[src/rtl/mips_bootmem_if.sv]
// Loader handshake and core memory bus for mips_bootmem.
// master drives loader/core requests; slave is the memory.
interface mips_bootmem_if #(
  parameter int WIDTH = 8
);
  logic             load_valid;
  logic [WIDTH-1:0] load_data;
  logic             load_ready;
  logic             memread;
  logic             memwrite;
  logic [WIDTH-1:0] adr;
  logic [WIDTH-1:0] writedata;
  logic [WIDTH-1:0] memdata;

  modport master (
    output load_valid,
    output load_data,
    output memread,
    output memwrite,
    output adr,
    output writedata,
    input  load_ready,
    input  memdata
  );

  modport slave (
    input  load_valid,
    input  load_data,
    input  memread,
    input  memwrite,
    input  adr,
    input  writedata,
    output load_ready,
    output memdata
  );
endinterface

[src/rtl/mips_bootmem.sv]
// Boot memory for the multicycle mips core: streaming loader, then RAM.
// Optional trailing checksum byte enabled by BOOTMEM_CHECKSUM_EN.
module mips_bootmem #(
  parameter int WIDTH = 8
) (
  input  logic           clk,
  input  logic           reset,
  input  logic           reload,
  mips_bootmem_if.slave  bus,
  output logic           cpu_reset,
  output logic           boot_done,
  output logic           boot_err
);

  localparam int DEPTH = 1 << WIDTH;

`ifdef BOOTMEM_CHECKSUM_EN
  typedef enum logic [2:0] {
    LEN, DATA, CHK, RUN, ERR
  } state_t;
`else
  typedef enum logic [1:0] {
    LEN, DATA, RUN
  } state_t;
`endif

  state_t           state;
  state_t           state_nx;
  logic [WIDTH-1:0] ptr;
  logic [WIDTH:0]   rem;
  logic [WIDTH-1:0] mem [DEPTH];
  logic             xfer;
  logic             last;
  logic             run;

  assign xfer = bus.load_valid & bus.load_ready;
  assign last = (rem == (WIDTH+1)'(1));
  assign run  = (state == RUN);

`ifdef BOOTMEM_CHECKSUM_EN
  logic [WIDTH-1:0] sum;
  logic [WIDTH-1:0] sum_nx;

  assign sum_nx = sum + bus.load_data;

  assign bus.load_ready = (state == LEN)
                        | (state == DATA)
                        | (state == CHK);
  assign boot_err = (state == ERR);
`else
  assign bus.load_ready = (state == LEN)
                        | (state == DATA);
  assign boot_err = 1'b0;
`endif

  assign cpu_reset = !run;
  assign boot_done = run;
  assign bus.memdata = (run & bus.memread)
                     ? mem[bus.adr] : '0;

  // State register
  always_ff @(posedge clk or negedge reset) begin
    if (!reset) state <= LEN;
    else        state <= state_nx;
  end

  // Next-state: load sequence, run, reload
  always_comb begin
    state_nx = state;
    case (state)
      LEN: begin
        if (xfer) state_nx = DATA;
      end
      DATA: begin
`ifdef BOOTMEM_CHECKSUM_EN
        if (xfer && last) state_nx = CHK;
`else
        if (xfer && last) state_nx = RUN;
`endif
      end
`ifdef BOOTMEM_CHECKSUM_EN
      CHK: begin
        if (xfer) state_nx = (sum_nx == '0) ? RUN : ERR;
      end
      ERR: begin
        if (reload) state_nx = LEN;
      end
`endif
      RUN: begin
        if (reload) state_nx = LEN;
      end
      default: state_nx = LEN;
    endcase
  end

  // Loader pointer, remaining count and running sum
  always_ff @(posedge clk or negedge reset) begin
    if (!reset) begin
      ptr <= '0;
      rem <= '0;
`ifdef BOOTMEM_CHECKSUM_EN
      sum <= '0;
`endif
    end else if (xfer) begin
      case (state)
        LEN: begin
          ptr <= '0;
          rem <= (bus.load_data == '0)
               ? (WIDTH+1)'(DEPTH)
               : {1'b0, bus.load_data};
`ifdef BOOTMEM_CHECKSUM_EN
          sum <= '0;
`endif
        end
        DATA: begin
          ptr <= ptr + 1'b1;
          rem <= rem - 1'b1;
`ifdef BOOTMEM_CHECKSUM_EN
          sum <= sum_nx;
`endif
        end
        default: begin
          ptr <= ptr;
          rem <= rem;
        end
      endcase
    end
  end

  // Memory array: loader writes while loading, core writes in RUN
  always_ff @(posedge clk) begin
    if (xfer && state == DATA)
      mem[ptr] <= bus.load_data;
    else if (run && bus.memwrite)
      mem[bus.adr] <= bus.writedata;
  end

endmodule
[src/flat_wrapper.sv]
// flat-port wrapper written by rule: the top's interface ports become plain ports
module mips_bootmem_flat 
#(
  parameter int WIDTH = 8
)
  (clk, reset, reload, cpu_reset, boot_done, boot_err, bus_load_valid, bus_load_data, bus_memread, bus_memwrite, bus_adr, bus_writedata, bus_load_ready, bus_memdata);
  mips_bootmem_if #(.WIDTH(WIDTH)) bus_i ();
  input  logic clk;
  input  logic reset;
  input  logic reload;
  output logic cpu_reset;
  output logic boot_done;
  output logic boot_err;
  input wire logic [$bits(bus_i.load_valid)-1:0] bus_load_valid;
  input wire logic [$bits(bus_i.load_data)-1:0] bus_load_data;
  input wire logic [$bits(bus_i.memread)-1:0] bus_memread;
  input wire logic [$bits(bus_i.memwrite)-1:0] bus_memwrite;
  input wire logic [$bits(bus_i.adr)-1:0] bus_adr;
  input wire logic [$bits(bus_i.writedata)-1:0] bus_writedata;
  output wire logic [$bits(bus_i.load_ready)-1:0] bus_load_ready;
  output wire logic [$bits(bus_i.memdata)-1:0] bus_memdata;
  assign bus_i.load_valid = bus_load_valid;
  assign bus_i.load_data = bus_load_data;
  assign bus_i.memread = bus_memread;
  assign bus_i.memwrite = bus_memwrite;
  assign bus_i.adr = bus_adr;
  assign bus_i.writedata = bus_writedata;
  assign bus_load_ready = bus_i.load_ready;
  assign bus_memdata = bus_i.memdata;
  mips_bootmem #(.WIDTH(WIDTH)) u_core (.clk(clk), .reset(reset), .reload(reload), .bus(bus_i), .cpu_reset(cpu_reset), .boot_done(boot_done), .boot_err(boot_err));
endmodule
[config.mk]
export PLATFORM = asap7
export DESIGN_NAME = mips_bootmem_flat
export DESIGN_NICKNAME = d
export VERILOG_FILES = /design/src/rtl/mips_bootmem_if.sv /design/src/rtl/mips_bootmem.sv /design/src/flat_wrapper.sv
export SDC_FILE = /design/constraint.sdc
export NUM_CORES = 2
export LEC_CHECK = 0
export ABC_AREA = 1
export BUFFER_PORTS_ARGS = -buffer_cell BUFx3_ASAP7_75t_R
export CORE_UTILIZATION = 45
export CORNER = BC
export DETAILED_ROUTE_END_ITERATION = 12
export PLACE_DENSITY_LB_ADDON = 0.2
export SLEW_MARGIN = 30
export SYNTH_ARGS = -nofsm -noshare
export SYNTH_HDL_FRONTEND = slang
export SYNTH_SLANG_ARGS = --single-unit
[constraint.sdc]
# times in ps, capacitances in fF
create_clock -name clk -period 593 [get_ports clk]
set_input_delay 59.3 -clock clk [delete_from_list [all_inputs] [get_ports clk]]
set_output_delay 59.3 -clock clk [all_outputs]
set_load 3 [all_outputs]
==> results.toml <==
[power_and_ir_drop]
seq_power_share_pct = 45.0
p_per_area_nw_per_um2 = 9140
power_switching_mw = 4.08
power_frac_comb_pct = 20.3
power.share.clock_pct = 34.8
power_mw = 14.4
netSwitchingFraction_pct = 28.3
p_int_mw = 10.4
irDropWorstVdd_uv = 4520
leakage_nw = 992

[route]
post_drt_wl_per_cell_um = 3.21
dr_total_vias = 108000
via_per_inst = 8.72
drtAntennaViolNets = 0
drc_errors = 0
routed_wl_um = 39800
dr.pass1.iters = 5
drtIter0Drc = 2005

[timing]
finClkSkew_ps = 17.0
relSlewSlack_pct = 19.3
layout_min_cycle_time_ps = 532
slew_violations = 0
timing.final.crit_share_pct = 89.7
rsz0062_at_grt = "false"
fmax_ghz = 1.88
worst_slew_pin_slew_ps = 258
setup_violations = 0
hold_viol_final = 0
fin_setup_tns_ps = 0

[die]
io-pin-count = 42
start_util_pct = 45.2
die_area_um2 = 3630
die_x_um = 60.3
fp.coreArea_um2 = 3380
rows = 215
die_h_um = 60.3

[worst_setup_path]
r2r_end = "u_core.mem[245][4]$_DFFE_PP_"
crit_required_ps = 534
criticalPathCategory = "in -> out"
reg2reg_depth = 12
cp-start-kind = "input pin"
r2r_slack_ps = 86
endpoint_kind = "output pin"
rr_startpoint = "u_core.state[0]$_DFFE_PN0P_"
cp_data_arrival_time_ps = 473
path_max_fanout = 58

[synthesis]
synth_top_area_cell = "DFFHQNx1"
yosysTopAreaCellShare_pct = 39.1
synth_comb_area_leader = "compound AO/OA/AOI/OAI gates"
ys_types = 41
syn_inst = 12100
synthSimpleGateAreaFrac_pct = 14.9
ys_ff_latch = 2067
synth_area_leaders = "DFFHQNx1 39%, AO21x1 15%, OAI21x1 14%, NOR2x1 9.6%, BUFx2 4.6%"
synth_area_um2 = 1530
yosys_warnings = 1
synth_xor_area_share_pct = 0
ys_seq_area_share_pct = 39.6
synth_compound_area_share_pct = 37.3
synthAdderAreaFrac_pct = 0
synth.avg_cell_area_um2 = 0.126

[clock_tree]
cts_buffers = 116
cts_tree = "done"
cts_resized = 0
cts_buffer_depth = 4
clock_sinks = 2067
clock_latency_ps = 108
cts-root-buf = "BUFx16f"
cts_max_level = 3
clk_pin_slew_ps = 17

[global_route]
m2_usage_pct = 31.7
first_global_vias = 94100
grt_max_degree = 81
grt_overflow = 0
busiest_layer = "M2"
use_m3_pct = 26.5
grt_use_total_pct = 12.7
use_m4_pct = 2.42
grt_pass1_wl_um = 57900

[place]
port_buffers = 40
place_congestion = 0.577
hpwl_um = 25800
place_inst = 12100

[final_layout]
drive_gt1_share_pct = 13.2
stdcell_count = 12400
area_delta_synth_final_pct = 3.41
final_nets = 11700
diodes = 0

[min_path]
hp-class = "in -> reg"
holdPathEnd = "u_core.mem[30][2]$_DFFE_PP_"
whs_path_depth = 5
hold_path_startpoint = "bus_memwrite"

[job]
max_cap_viol_count = 0

[status]
outcome = "finished, final reports clean"
[state kept, by name, indices dropped and copies added, names as in the netlist]
signal	flops
u_core.mem	2048
u_core.rem	9
u_core.ptr	8
u_core.state	2
[logic make-up after synthesis]
| family | Yosys count |
|---|---|
| AND/OR/NAND/NOR | 2491 |
| flip-flops | 2067 |
| buffers and inverters | 2018 |
| AO/OA/AOI/OAI | 5537 |
| other | 2 |
[final cells by class]
cell class | count | area, um2
inverters | 879 | 38.8
clock buffers | 174 | 59.6
flip-flops and latches | 2067 | 604
fillers | 16400 | 1800
clock inverters | 35 | 3.21
repair buffers | 545 | 57.1
multi-input cells | 8028 | 797
well taps | 647 | 18.9
tie cells | 20 | 0.875
[worst max path at each step]
| stage | from | cells after the start | end |
|---|---|---|---|
| finish | bus_adr[0] | 13 | bus_memdata[3] |
| detailed placement | bus_adr[0] | 14 | bus_memdata[2] |
| global placement | bus_adr[0] | 14 | bus_memdata[2] |
| floorplan | bus_adr[0] | 13 | bus_memdata[7] |
| CTS | bus_adr[0] | 14 | bus_memdata[7] |
| global route | bus_adr[0] | 13 | bus_memdata[1] |
[metal layers]
metal	routed length, um	part of all wire [%]
M7	0	0
M2	15700	39
M3	19700	49
M6	1	0.0025
M5	430	1.1
M4	4040	10
[critical path: stages]
cell	delay, ps
BUFx12	19
INVx3	66
BUFx6f	31
OA21x2	34
OA21x2	17
NOR2x1	10
OAI21x1	10
NOR2x1	19
OAI21x1	21
NOR2x1	22
OAI21x1	17
NOR2x1	17
BUFx3	21
[power by group through the flow]
stage | Sequential, mW | Clock, mW | Combinational, mW
after global routing | 6.51 | 5.18 | 3.03
after detailed placement | 6.68 | 0 | 2.87
after floorplan | 6.65 | 0 | 2.50
after global placement | 6.68 | 0 | 2.85
after CTS | 6.50 | 5.04 | 2.90
final | 6.49 | 5.02 | 2.93
[repair_timing]
item                      CTS  global route
hold endpoints to repair   66             0
setup buffers               0             0
hold buffers               69             0
[placed cells by master, fill, tap and decap left out, types with 6 or more instances in the layout]
master       instances
OA22x2              28
AOI21x1            517
INVx1              868
AND2x4               9
NAND2x2            116
AO21x2               6
BUFx12              14
DFFASRHQNx1         19
AO21x1            2542
BUFx2               85
AOI211x1            79
BUFx4f              23
OAI22x1              7
BUFx3              327
INVx5               11
BUFx16f             16
AND3x1             286
DFFHQNx1          2048
BUFx6f             133
BUFx24             115
TIEHIx1             19
NOR3x1              16
OAI21x1           1823
AND2x2              79
NOR2x2              17
NAND2x1            285
INVx3               29
NOR2x1            1678
OA21x2             525
[synthesized netlist by cell type]
master and n:
AO21x1 2544, DFFHQNx1 2048, OAI21x1 1823, NOR2x1 1680
BUFx2 955, INVx1 874, OA21x2 525, AOI21x1 517
AND3x1 286, NAND2x1 285, BUFx3 126, NAND2x2 116
AND2x2 83, AOI211x1 79, OA22x2 28, BUFx6f 24
DFFASRHQNx1 19, NOR3x1 16, NOR2x2 15, BUFx4 14
BUFx5 14, OAI22x1 7, AND2x4 5, BUFx4f 5
AO21x2 4, AO32x1 4, AND4x1 2, AO221x1 2
AOI22x1 2, INVx3 2, AND5x1 1, AO22x1 1
BUFx12f 1, INVx2 1, INVx4 1, INVx5 1
OA211x2 1, OR4x1 1, OR5x1 1, TIEHIx1 1
TIELOx1 1
[through the flow]
step / util (%) / hold WS (ps) / cell area [um2] / setup WS, ps
5_1_grt: 46.8 / 16.3 / 1580 / 65.4
6_report: 46.8 / 23.1 / 1580 / 60.9
4_1_cts: 46.7 / 0.626 / 1580 / 97.3
3_3_place_gp: 44.6 / 35.1 / 1510 / 98.4
3_5_place_dp: 44.7 / 35.6 / 1510 / 99.1
2_1_floorplan: - / 34.4 / 1530 / 279
Power figures use the tool's default switching activity.
